===== src/rtl/mag_cmp_arbiter.sv =====
// Round-robin arbiter that feeds a one-deep registered magnitude comparator.
// Optional macro MAG_CMP_ARB_SIGNED_EN selects two's-complement comparison.
module mag_cmp_arbiter #(
  parameter  int NREQ  = 4,
  parameter  int WIDTH = 4,
  localparam int IDW   = (NREQ > 1) ? $clog2(NREQ) : 1
) (
  input  logic                  clk,
  input  logic                  rst_n,
  input  logic [NREQ-1:0]       req_valid,
  input  logic [NREQ*WIDTH-1:0] req_a,
  input  logic [NREQ*WIDTH-1:0] req_b,
  output logic [NREQ-1:0]       req_ready,
  output logic                  res_valid,
  output logic [IDW-1:0]        res_id,
  output logic                  eq,
  output logic                  gt,
  output logic                  lt,
  input  logic                  res_ready
);

  typedef enum logic {IDLE, RESULT} state_t;

  state_t           r_state;
  logic [IDW-1:0]   r_ptr;

  logic             w_canAccept;
  logic             w_found;
  logic             w_grant;
  logic [IDW-1:0]   w_winner;
  logic [IDW-1:0]   w_ptrNext;
  logic [IDW:0]     w_idx;
  logic [WIDTH-1:0] w_a;
  logic [WIDTH-1:0] w_b;
  logic             w_eq;
  logic             w_gt;
  logic             w_lt;

  // rst_n gates acceptance so req_ready stays low throughout reset.
  assign w_canAccept = rst_n && ((r_state == IDLE) || res_ready);

  always_comb begin
    w_found  = 1'b0;
    w_winner = '0;
    w_idx    = '0;
    for (int k = 0; k < NREQ; k++) begin
      w_idx = {1'b0, r_ptr} + (IDW+1)'(k);
      if (w_idx >= (IDW+1)'(NREQ)) begin
        w_idx = w_idx - (IDW+1)'(NREQ);
      end
      if (!w_found && req_valid[w_idx[IDW-1:0]]) begin
        w_found  = 1'b1;
        w_winner = w_idx[IDW-1:0];
      end
    end
  end

  assign w_grant   = w_canAccept && w_found;
  assign w_ptrNext = (w_winner == IDW'(NREQ-1)) ? '0 : w_winner + 1'b1;

  always_comb begin
    req_ready = '0;
    if (w_grant) begin
      req_ready[w_winner] = 1'b1;
    end
  end

  assign w_a = req_a[int'(w_winner)*WIDTH +: WIDTH];
  assign w_b = req_b[int'(w_winner)*WIDTH +: WIDTH];

  assign w_eq = (w_a == w_b);
`ifdef MAG_CMP_ARB_SIGNED_EN
  assign w_gt = ($signed(w_a) > $signed(w_b));
  assign w_lt = ($signed(w_a) < $signed(w_b));
`else
  assign w_gt = (w_a > w_b);
  assign w_lt = (w_a < w_b);
`endif

  // A grant always (re)loads the result; RESULT falls back to IDLE only when consumed with no new grant.
  always_ff @(posedge clk or negedge rst_n) begin
    if (!rst_n) begin
      r_state   <= IDLE;
      r_ptr     <= '0;
      res_valid <= 1'b0;
      res_id    <= '0;
      eq        <= 1'b0;
      gt        <= 1'b0;
      lt        <= 1'b0;
    end else if (w_grant) begin
      r_state   <= RESULT;
      r_ptr     <= w_ptrNext;
      res_valid <= 1'b1;
      res_id    <= w_winner;
      eq        <= w_eq;
      gt        <= w_gt;
      lt        <= w_lt;
    end else if ((r_state == RESULT) && res_ready) begin
      r_state   <= IDLE;
      res_valid <= 1'b0;
    end
  end

endmodule


===== config.mk =====
export PLATFORM = asap7
export DESIGN_NAME = mag_cmp_arbiter
export DESIGN_NICKNAME = d
export VERILOG_FILES = /design/src/rtl/mag_cmp_arbiter.sv
export SDC_FILE = /design/constraint.sdc
export NUM_CORES = 1
export LEC_CHECK = 0
export BUFFER_PORTS_ARGS = -buffer_cell BUFx4_ASAP7_75t_R
export CORE_ASPECT_RATIO = 1.1
export CORE_MARGIN = 1
export CORE_UTILIZATION = 44
export CORNER = TC
export CTS_CLUSTER_DIAMETER = 50
export DETAILED_ROUTE_END_ITERATION = 8
export GPL_TIMING_DRIVEN = 0
export MAX_ROUTING_LAYER = M5
export PLACE_DENSITY = 0.83
export SLEW_MARGIN = 20
export SYNTH_ARGS = -nofsm -noshare
export SYNTH_HDL_FRONTEND = slang
export SYNTH_SLANG_ARGS = --single-unit

===== constraint.sdc =====
# times in ps, capacitances in fF
create_clock -name clk -period 379 [get_ports clk]
set_clock_uncertainty 10 [all_clocks]
set_input_delay 0 -clock clk [delete_from_list [all_inputs] [get_ports clk]]
set_output_delay 0 -clock clk [all_outputs]
set_load 2 [all_outputs]

## Word level (Yosys, flattened, before mapping)

Index checks and enable logic that the tools add are counted.

- Flip-flop bits (word level): 8
- Latch bits: 0
- RAM bits: 0
- ROM bits: 0
- Input port bits: 39
- Output and inout bits: 10
- Word-level logic and storage cells: 69
- Memories kept: 0

- Add/sub/neg operators: 8
- Multiply operators: 0
- Divide/modulo/power cells: 0
- Order comparisons: 12
- Eq/ne operators: 2
- Shift-type cells: 2
- Multiplexer cells: 26
- Bitwise logic cells: 1
- Reductions and logical operators: 12

Operator list:

| cell | count |
|---|---|
| variable part select 16 x 5 -> 4 bit | 2 |
| 2-to-1 mux 2 bit | 9 |
| < comparator 2 x 3 -> 1 bit (second input constant) | 5 |
| 2-to-1 mux 1 bit | 11 |
| greater-or-equal comparator 3 bit (second input constant) | 3 |
| binary-select mux 1 bit (select 2 bit) | 4 |
| subtractor 2 x 1 -> 2 bit (second input constant) | 4 |
| logical AND 1 bit | 7 |
| adder 2 x 2 -> 3 bit (second input constant) | 2 |
| equality test 4 bit | 1 |
| > comparator 4 bit | 1 |
| < comparator 4 bit | 1 |
| 2-to-1 mux 4 bit | 1 |
| adder 2 x 1 -> 3 bit (second input constant) | 1 |
| greater-or-equal comparator 2 x 3 -> 1 bit (second input constant) | 1 |
| zero test 1 bit | 3 |
| adder 2 x 1 -> 2 bit (second input constant) | 1 |
| demux 1 bit (select 2 bit) | 1 |
| equality test 2 bit (second input constant) | 1 |
| greater-or-equal comparator 2 x 1 -> 1 bit (second input constant) | 1 |
| nonzero test 2 bit | 1 |
| logical OR 1 bit | 1 |
| NOT 1 bit | 1 |

## Logic depth before layout (Yosys ltp)

Gate-level depths: netlist of run 1.

- Depth in word-level cells: 19
- Mapped depth: 11
- Mapped depth without buffers: 9

## Worst setup path before layout of run 1

Ideal clock, no wire load.

- Kind: register -> register
- Start point: reg r_ptr[1]
- End point: reg eq
- Library setup time: 18.8 ps
- Arrival: 362.8 ps
- Data required time: 350.2 ps
- Path slack: -12.7 ps
- Cell stages (with the launch flop): 11
- Buffers on the path: 1
- Period minus slack after synthesis: 391.7 ps
- Cells stage by stage: DFFASRHQNx1 INVx1 AO21x1 AOI221x1 BUFx6f AND3x1 OR4x1 XOR2x2 OR4x1 NAND2x1 OA21x2

- Cells in the longest elaborated chain, start to end: 16
- Elaborated cells between the ends (all ways): 41
- Those cells by class: add/sub: 7; order compare: 4; eq/ne: 1; shift: 2; mux: 20; reduce/logical: 7

Ends and longest elaborated chain:

| element | RTL line | RTL |
|---|---|---|
| start, declared | 25 | `logic [IDW-1:0] r_ptr;` |
| start signal, assigned | 92 | `r_ptr <= w_ptrNext;` |
| branches (longest 16 deep; another with adder 2 x 1 -> 3 bit) | - |  |
| end signal, assigned | 95 | `eq <= w_eq;` |
| end, declared | 16 | `output logic eq,` |

Parallel ways; which one is timed is not known. The select of a mux whose other input is x is not followed.
A chain may end at the register's enable or synchronous reset.

## Worst setup path after layout of run 1

Ends and elaborated chain as after synthesis.

==> run_results.csv, run 1 <==
group,metric,value,unit
synthesis,ys_types,27,
grt,first_global_vias,1525,
layout,areaGrowthSynthToFinish,54.4,%
cts,insertion_delay,37,ps
layout,n_fill_cell,172,
sta,fmax,2.54,GHz
synthesis,syn_inst,130,
synthesis,ys.flop_type,"DFFASRHQNx1",
sta,maxSlewViolCount,0,
sta,final.setup.worst_slack,-14.2,ps
cts,clockRootBuffer,"BUFx2",
sta,finalCritPeriodShare,1.04,
power_and_ir_drop,vdd.ir_drop.worst,6.81,mV
sta,rsz0062_at_grt,"true",
grt,grt_pass1_wl,634,um
routing,ant_nets,0,
layout,instances_no_fill,240,
job,maxCapViolCount,0,
die,die_y,7.97,um
grt,grt_max_degree,11,
critical_path,path_max_fanout,10,
critical_path,critical_path.max_stage_delay,68,ps
synthesis,ys_top_cells_by_count,"AND3x1, INVx1, OR4x1, DFFASRHQNx1",
status,violations,"setup timing",
routing,wire_per_inst,1.59,um
cts,cts_tree,"done",
grt,groute.usage.overall,0.104,
die,die_area,59.2,um^2
sta,setup_viol,2,
routing,vias_per_cell,6.05,
critical_path,path_cells,"AND2x2 > AO21x1 > AO221x1 > BUFx6f > BUFx12f > AND3x1 > OR4x1 > XOR2x2 > OR4x1 > NAND2x1 > OA21x2",
layout,antenna_cells,0,
synthesis,synth_top_area_cell,"AND3x1",
critical_path,r2r_cells,11,
placed_design,dp_slack,-37.2,ps
placed_design,placed_cells,227,
cts,cts.path.max_buffers,2,
critical_path,worstPathRequired,390,ps
sta,slew_headroom,0.871,
routing,drc_errors,0,
placed_design,gp_congestion,0.584,
die,start_util,0.466,
power_and_ir_drop,p_total,0.271,mW
status,run_status,"finished with violations",
cts,htree_levels,1,
die,fp.dieW,7.43,um
critical_path,critPathKind,"reg -> reg",
placed_design,hpwl,303,um
cts,clk_pin_slew_worst_paths,15,ps
sta,finalSetupTns,-25.1,ps
cts,numCtsBuffers,3,
synthesis,async_flop_share,1.00,
sta,finalCriticalPeriod,393,ps
routing,vias,1453,
die,row_count,21,
synthesis,ys_warn_count,1,
layout,layout.nets,239,
power_and_ir_drop,p_leak,18.1,nW
die,pin_count,49,
placed_design,port_buffers,48,
worst_hold_path,hold_class,"in -> async",
layout,fin_util,0.720,
die,core,30.6,um^2
cts,clock-sinks,8,
routing,firstDrtPassIters,2,
critical_path,start_kind,"flip-flop",
routing,drt_iter0_markers,19,
synthesis,synth_area_leaders,"AND3x1, DFFASRHQNx1, OR4x1, INVx1, OA21x2",
synthesis,postSynthAreaPerCell,0.110,um^2
layout,layout-drive-gt1-share,0.480,
power_and_ir_drop,power.density,12300,nW/um^2
synthesis,synth-seq-area-share,0.212,
critical_path,cpMaxStageDelayCell,"DFFASRHQNx1",
sta,hold_viol_final,0,
grt,grt_overflow,0,
synthesis,ys_ff_latch,8,
critical_path,arrival,404,ps
critical_path,endpoint_kind,"flip-flop",
sta,tightest_slew,41.2,ps
synthesis,synth_area,14.3,um^2
routing,drt_wl_total,381,um
synthesis,synth_top_area_frac,0.227,
critical_path,cp_common_cell,"OR4x1",
synthesis,synth.most_common_cell,"AND3x1",
## area by class of cell
| cell class | count | area, um^2 | area share |
|---|---|---|---|
| Sequential cell | 8 | 3.03 | 0.138 |
| Tap cell | 42 | 1.22 | 0.0556 |
| Buffer | 10 | 1.08 | 0.0489 |
| Inverter | 17 | 0.758 | 0.0344 |
| Clock buffer | 3 | 0.219 | 0.00992 |
| Tie cell | 8 | 0.350 | 0.0159 |
| Timing Repair Buffer | 58 | 5.76 | 0.261 |
| Multi-Input combinational cell | 94 | 9.62 | 0.437 |
## cells by family (layout without fill, tap and decap cells)
family          Yosys count  after routing  share of synthesized area
xor+xnor                  5              5                     0.0562
fa+ha+maj                 2              2                     0.0184
buf+inv                  27             88                      0.110
compound gates           26             26                      0.210
other cells               1              8                    0.00306
flops                     8              8                      0.212
simple gates             61             61                      0.389
## layout by cell type (no fill, tap or decap), drive strengths merged
cell,count
OR2,1
NOR3,1
OAI21,1
XOR2,4
INV,17
NOR2,2
MAJ,2
AOI21,1
OR3,1
AO21,7
XNOR2,1
NAND2,7
AO22,1
AND2,2
DFFASRHQN,8
OA211,5
AOI221,1
AND3,37
OA21,7
TIEHI,8
BUF,71
AO221,1
OAI22,1
AO211,1
OR4,10
## through the flow
step / hold WS (ps) / cell area, um^2
after floorplan: -31.2 / 14.7
after global routing: 3.67 / 22.0
after detailed placement: -7.54 / 20.8
after global placement: -7.60 / 20.8
after CTS: 0.0576 / 22.0
final: 4.72 / 22.0
## power breakdown
group / internal [mW] / switching [mW]
combinational: 0.120 / 0.0909
clock: 0.00809 / 0.00797
sequential: 0.0359 / 0.00722
## repair_timing
item                                    in CTS  in global routing
hold buffers                                 4                  1
pin swaps                                    6                  2
gates resized for setup                      2                  0
endpoints found under the hold margin        9                  1
endpoints found under the setup margin       3                  3
setup buffers                                5                  0
gates cloned                                 0                  0
## metal layers
metal	wire length (um)	global-route usage
M2	137	0.152
M7	0	-
M5	27	0.0334
M4	24	0.0210
M6	0	-
M3	191	0.180
## flip-flops by register name, summed over array words and instances, names as in the netlist
name / count
lt: 1
res_valid: 1
gt: 1
r_ptr: 2
res_id: 2
eq: 1
## worst paths after layout
check	start	to	slack (ps)
min reg2reg	res_id[0]	res_id[0]	47
max	r_ptr[1]	eq	-14
min in group clk	req_valid[3]	res_valid	12
min	rst_n	r_ptr[0]	5
max in group asynchronous	rst_n	res_id[1]	340
max reg2reg	r_ptr[1]	eq	-14
## worst max-delay path: cells and delay by family (launching register included)
family | cells | cell delay, ps
AND/OR/NAND/NOR | 5 | 142
AO/OA/AOI/OAI | 3 | 83
flip-flops | 1 | 68
buffers and inverters | 2 | 43
XOR/XNOR | 1 | 28
(Power assumes the default switching activity.)
==> run 2: changes to the inputs <==
--- a/config.mk
+++ b/config.mk
@@ -14,7 +14,7 @@
 export DETAILED_ROUTE_END_ITERATION = 8
 export GPL_TIMING_DRIVEN = 0
 export MAX_ROUTING_LAYER = M5
-export PLACE_DENSITY = 0.83
+export PLACE_DENSITY = 0.8
 export SLEW_MARGIN = 20
 export SYNTH_ARGS = -nofsm -noshare
 export SYNTH_HDL_FRONTEND = slang
==> run 2 against run 1 <==
Effect of this change: the flow still finishes with violations (setup timing); register-to-register slack lost 5 ps; non-clock buffer count is the same; fmax shrank 1.4%; sequential power is essentially flat; flip-flop and latch count is the same; routed wire length grew 1.0%; hold slack lost 2.7 ps; first-iteration DRC count grew 11%; critical path type unchanged; critical endpoint unchanged.
==> run_results.csv, run 2 (same netlist as run 1, synthesis figures left out) <==
group,metric,value,unit
sta,final.setup.worst_slack,-19.6,ps
routing,drt_iter0_markers,21,
die,row_count,21,
sta,slew_headroom,0.871,
die,die_y,7.97,um
routing,dr_wl_m3,194,um
power_and_ir_drop,clockPowerShare,0.059,
routing,dr_wl_m4,31,um
routing,vias_per_cell,6.06,
die,pin_count,49,
critical_path,worstPathRequired,388,ps
critical_path,cpMaxStageDelayCell,"DFFASRHQNx1",
routing,drc_errors,0,
layout,layout.nets,239,
critical_path,start_kind,"flip-flop",
critical_path,path_cells,"AND2x2 > AO21x1 > AO221x1 > BUFx6f > BUFx12f > AND3x1 > OR4x1 > XOR2x2 > OR4x1 > NAND2x1 > OA21x2",
layout,final_cell_mix,"BUFx4, AND3x1, INVx1, BUFx2, OR4x1",
layout,instances_no_fill,240,
cts,clockRootBuffer,"BUFx2",
placed_design,dp_slack,-35.7,ps
sta,finalCritPeriodShare,1.05,
grt,groute.usage.overall,0.106,
critical_path,path_max_fanout,10,
sta,finalCriticalPeriod,399,ps
routing,vias,1455,
cts,cts.path.max_buffers,2,
sta,hold_viol_final,0,
die,die_area,59.2,um^2
placed_design,port_buffers,48,
job,maxCapViolCount,0,
routing,drt_wl_total,385,um
sta,tightest_slew,41.4,ps
critical_path,path_buf_inv,2,
layout,final_common_cell,"BUFx4",
sta,setup_viol,2,
status,violations,"setup timing",
cts,clock-sinks,8,
power_and_ir_drop,power.density,12300,nW/um^2
critical_path,path_delay_family,"simple AND/OR/NAND/NOR gates",
grt,grt_max_degree,11,
critical_path,critical_path.max_stage_delay,69,ps
layout,reg.largest.list,"r_ptr: 2 flops, res_id: 2 flops",
routing,wire_per_inst,1.60,um
power_and_ir_drop,power_switching,0.106,mW
placed_design,placed_cells,227,
power_and_ir_drop,vdd.ir_drop.worst,6.44,mV
cts,insertion_delay,37,ps
grt,grt_overflow,0,
cts,htree_levels,1,
sta,rsz0062_at_grt,"true",
power_and_ir_drop,p_sw_frac,0.391,
layout,antenna_cells,0,
die,core,30.6,um^2
critical_path,critPathKind,"reg -> reg",
layout,layout-drive-gt1-share,0.480,
sta,maxSlewViolCount,0,
critical_path,arrival,408,ps
power_and_ir_drop,p_leak,18.2,nW
cts,clk_pin_slew_worst_paths,16,ps
placed_design,gp_congestion,0.543,
grt,first_global_vias,1459,
routing,firstDrtPassIters,2,
layout,n_fill_cell,197,
power_and_ir_drop,p_comb_frac,0.783,
routing,m2Wirelength,129,um
power_and_ir_drop,seq_power_share,0.158,
critical_path,cp_common_cell,"OR4x1",
layout,areaGrowthSynthToFinish,54.9,%
critical_path,endpoint_kind,"flip-flop",
status,run_status,"finished with violations",
cts,cts_tree,"done",
die,start_util,0.466,
placed_design,hpwl,307,um
sta,fmax,2.51,GHz
routing,ant_nets,0,
cts,numCtsBuffers,3,
power_and_ir_drop,p_int,0.166,mW
grt,grt_pass1_wl,621,um
worst_hold_path,hold_class,"in -> async",
die,fp.dieW,7.43,um
run 2: cell count changes in the layout (fill, tap and decap cells not counted):
cell    before  now
BUFx6f       3    4
BUFx3        5    4
run 2: path summary, 6_finish.rpt:
path	startpoint	endpoint	slack, ps	cells past startpoint
setup / recovery	r_ptr[1]	eq	-20	11
hold / removal	rst_n	res_valid	2	4
setup reg to reg	r_ptr[1]	eq	-20	11
hold reg to reg	res_id[0]	res_id[0]	48	1
max in group asynchronous	rst_n	eq	341	4
min in group clk	req_valid[3]	res_valid	12	3
run 2: layout make-up:
class,count,area (um^2),area share
Multi-Input combinational cell,94,9.62,0.435
Timing Repair Buffer,58,5.82,0.263
Sequential cell,8,3.03,0.137
Tap cell,42,1.22,0.0554
Buffer,10,1.08,0.0488
Inverter,17,0.758,0.0343
Tie cell,8,0.350,0.0158
Clock buffer,3,0.219,0.00989
run 2: tightest hold or removal path, stage by stage:
cell and delay, ps:
BUFx2 13, BUFx2 16, BUFx4 22, BUFx2 29
run 2: metrics by stage:
stage	area [um^2]	hold WS [ps]	utilization	total power [mW]	TNS (ps)
floorplan	14.7	-31.2	-	0.198	-12.4
global placement	20.8	-7.79	0.679	0.237	-66.8
detailed placement	20.8	-7.57	0.679	0.238	-73.0
CTS	22.1	1.30	0.722	0.272	-17.1
global route	22.1	0.855	0.722	0.282	-36.9
finish	22.1	2.04	0.722	0.272	-21.2
run 2: timing repair:
action / 4_1_cts / 5_1_grt
resized for setup: 2 / 0
pin swaps: 8 / 2
setup buffers: 5 / 0
setup endpoints to repair: 3 / 3
endpoints found under the hold margin: 9 / 0
hold buffers: 5 / 0
run 2: routing by layer:
layer | vias to the layer above | share of wire | GRT usage
M1 | 589 | - | -
M7 | - | 0 | -
M3 | 94 | 0.50 | 0.182
M6 | 0 | 0 | -
M5 | 0 | 0.075 | 0.0437
M2 | 744 | 0.34 | 0.147
M4 | 28 | 0.081 | 0.0224
run 2: power groups by stage:
stage | Clock [mW] | Combinational [mW] | Sequential, mW
2_1_floorplan | 0 | 0.155 | 0.0428
3_3_place_gp | 0 | 0.193 | 0.0435
4_1_cts | 0.0164 | 0.213 | 0.0429
3_5_place_dp | 0 | 0.195 | 0.0438
5_1_grt | 0.0175 | 0.221 | 0.0434
6_report | 0.0161 | 0.213 | 0.0430
==> run 3: changes to the inputs <==
--- a/config.mk
+++ b/config.mk
@@ -8,13 +8,14 @@
 export BUFFER_PORTS_ARGS = -buffer_cell BUFx4_ASAP7_75t_R
 export CORE_ASPECT_RATIO = 1.1
 export CORE_MARGIN = 1
-export CORE_UTILIZATION = 44
+export CORE_UTILIZATION = 49
 export CORNER = TC
 export CTS_CLUSTER_DIAMETER = 50
 export DETAILED_ROUTE_END_ITERATION = 8
 export GPL_TIMING_DRIVEN = 0
+export HOLD_SLACK_MARGIN = 10.0
 export MAX_ROUTING_LAYER = M5
-export PLACE_DENSITY = 0.8
+export PLACE_DENSITY = 0.84
 export SLEW_MARGIN = 20
 export SYNTH_ARGS = -nofsm -noshare
 export SYNTH_HDL_FRONTEND = slang
==> constraint.sdc (replaced) <==
# times in ps, capacitances in fF
create_clock -name clk -period 380 [get_ports clk]
set_clock_uncertainty 10 [all_clocks]
set_input_delay 0 -clock clk [delete_from_list [all_inputs] [get_ports clk]]
set_output_delay 0 -clock clk [all_outputs]
set_load 2 [all_outputs]
==> run 3 against run 2 <==
Effect of this change: the run still ends with setup timing unresolved; sequential share of layout area decreased by 0.53 points; fmax decreased by 1.2%; via count increased by 4.5%; utilization increased by 12 points; hold slack improved by 11 ps; first-iteration DRC count decreased by 48%; sequential power increased by 1%; non-clock buffer count increased by 8; global-route usage increased by 1.7 points; cell area increased by 4.0%; critical endpoint unchanged; largest power group unchanged.
==> run_results.csv, run 3 (same netlist as run 1, synthesis figures left out) <==
group,metric,value,unit
status,run_status,"finished with violations",
status,violations,"setup timing",
worst_hold_path,hold_class,"in -> reg",
power_and_ir_drop,seq_power_share,0.149,
power_and_ir_drop,p_comb_frac,0.795,
layout,final_common_cell,"BUFx4",
grt,first_global_vias,1578,
sta,timing.hold.ws,13.5,ps
placed_design,gp_congestion,0.566,
placed_design,dp_slack,-33.5,ps
power_and_ir_drop,p_leak,19.5,nW
routing,drt_wl_total,426,um
cts,htree_levels,1,
placed_design,hpwl,317,um
sta,fmax,2.48,GHz
power_and_ir_drop,p_int,0.180,mW
layout,reg.largest.list,"r_ptr: 2 flops, res_id: 2 flops",
worst_hold_path,whs_path_depth,3,
cts,clockRootBuffer,"BUFx2",
cts,numCtsBuffers,3,
layout,layout-drive-gt1-share,0.500,
sta,maxSlewViolCount,0,
routing,drt_iter0_markers,11,
layout,layout.nets,247,
layout,n_fill_cell,141,
critical_path,cp_common_cell,"OR4x1",
sta,finalCritPeriodShare,1.06,
layout,fin_util,0.839,
sta,setup_viol,3,
die,die_area,54.7,um^2
grt,grt_max_degree,11,
sta,final.setup.worst_slack,-23.3,ps
critical_path,path_max_fanout,6,
sta,finalCriticalPeriod,403,ps
grt,groute.usage.overall,0.123,
placed_design,port_buffers,48,
critical_path,worstPathRequired,392,ps
sta,tightest_slew,43.9,ps
power_and_ir_drop,p_sw_frac,0.384,
sta,hold_viol_final,0,
layout,final_cell_mix,"BUFx4, AND3x1, INVx1, BUFx2, OR4x1",
power_and_ir_drop,power_switching,0.112,mW
sta,slew_headroom,0.863,
critical_path,start_kind,"flip-flop",
die,row_count,20,
layout,areaGrowthSynthToFinish,61.1,%
die,core,27.4,um^2
die,die_y,7.66,um
routing,wire_per_inst,1.73,um
critical_path,endpoint_kind,"flip-flop",
grt,grt_overflow,0,
cts,clock-sinks,8,
grt,grt_pass1_wl,675,um
critical_path,critical_path.max_stage_delay,71,ps
cts,insertion_delay,37,ps
job,maxCapViolCount,0,
die,fp.dieW,7.15,um
power_and_ir_drop,vdd.ir_drop.worst,6.24,mV
cts,cts_tree,"done",
critical_path,r2r_cells,12,
layout,antenna_cells,0,
power_and_ir_drop,power.density,12700,nW/um^2
cts,cts.path.max_buffers,2,
cts,clk_pin_slew_worst_paths,16,ps
routing,vias,1521,
critical_path,cpMaxStageDelayCell,"DFFASRHQNx1",
critical_path,critPathKind,"reg -> reg",
sta,rsz0062_at_grt,"true",
critical_path,path_cells,"AND2x2 > AO21x1 > BUFx3 > AOI221x1 > BUFx6f > BUFx12f > AND3x1 > OR4x1 > XOR2x2 > OR4x1 > NAND2x1 > OA21x2",
routing,ant_nets,0,
power_and_ir_drop,clockPowerShare,0.056,
routing,drc_errors,0,
critical_path,arrival,415,ps
routing,vias_per_cell,6.18,
die,start_util,0.521,
routing,firstDrtPassIters,3,
die,pin_count,49,
## run 3: cell count changes in the layout (fill, tap and decap cells not counted), sizes merged
cell	before	now
BUF	71	79
## run 3: stage by stage
stage          TNS [ps]  instances  instance area (um^2)  power (mW)
6_report          -44.2        246                  23.0       0.292
2_1_floorplan     -10.4        137                  14.7       0.197
5_1_grt           -57.4        246                  23.0       0.301
3_5_place_dp      -65.7        225                  20.7       0.238
4_1_cts           -24.6        241                  22.5       0.279
3_3_place_gp      -58.5        225                  20.7       0.236
## run 3: repair_timing
action	CTS	global route
hold endpoints to repair	9	0
pin swaps	9	12
hold buffers	6	0
cloned	2	1
setup endpoints to repair	3	3
gates resized for setup	6	6
setup buffers	5	5
## run 3: critical path, delay by kind of cell (launching register included)
kind | cells | cell delay (ps)
xor gates and xnor gates | 1 | 28
and+or+nand+nor | 5 | 141
DFF | 1 | 71
buffers and inverters | 3 | 69
AOI/OAI and AO/OA | 3 | 66
## run 3: power groups by stage
stage / logic, mW / clock network (mW) / registers [mW]
after global placement: 0.192 / 0 / 0.0434
after CTS: 0.219 / 0.0163 / 0.0433
final: 0.232 / 0.0164 / 0.0436
after floorplan: 0.155 / 0 / 0.0427
after global routing: 0.240 / 0.0173 / 0.0440
after detailed placement: 0.194 / 0 / 0.0439
## run 3: routing by layer
layer	vias up	wire length, um	global-route usage
M7	-	0	-
M3	105	228	0.219
M6	0	0	-
M2	777	132	0.174
M5	0	23	0.0326
M1	605	-	-
M4	34	41	0.0262
## run 3: final timing paths
kind	end	start	slack, ps
worst max register to register	eq	r_ptr[1]	-23
worst min-delay path	res_valid	req_valid[3]	14
min in group asynchronous	gt	rst_n	21
max in group asynchronous	res_valid	rst_n	324
worst min register to register	gt	gt	48
worst max-delay path	eq	r_ptr[1]	-23
## run 3: area by class of cell
| cell class | count | area, um^2 | share of cell area |
|---|---|---|---|
| multi-input combinational | 94 | 9.62 | 0.419 |
| timing repair buffer | 67 | 6.72 | 0.292 |
| sequential | 8 | 3.03 | 0.132 |
| tap | 40 | 1.17 | 0.0507 |
| buffer | 9 | 1.12 | 0.0488 |
| inverter | 17 | 0.758 | 0.0330 |
| tie | 8 | 0.350 | 0.0152 |
| clock buffer | 3 | 0.219 | 0.00951 |
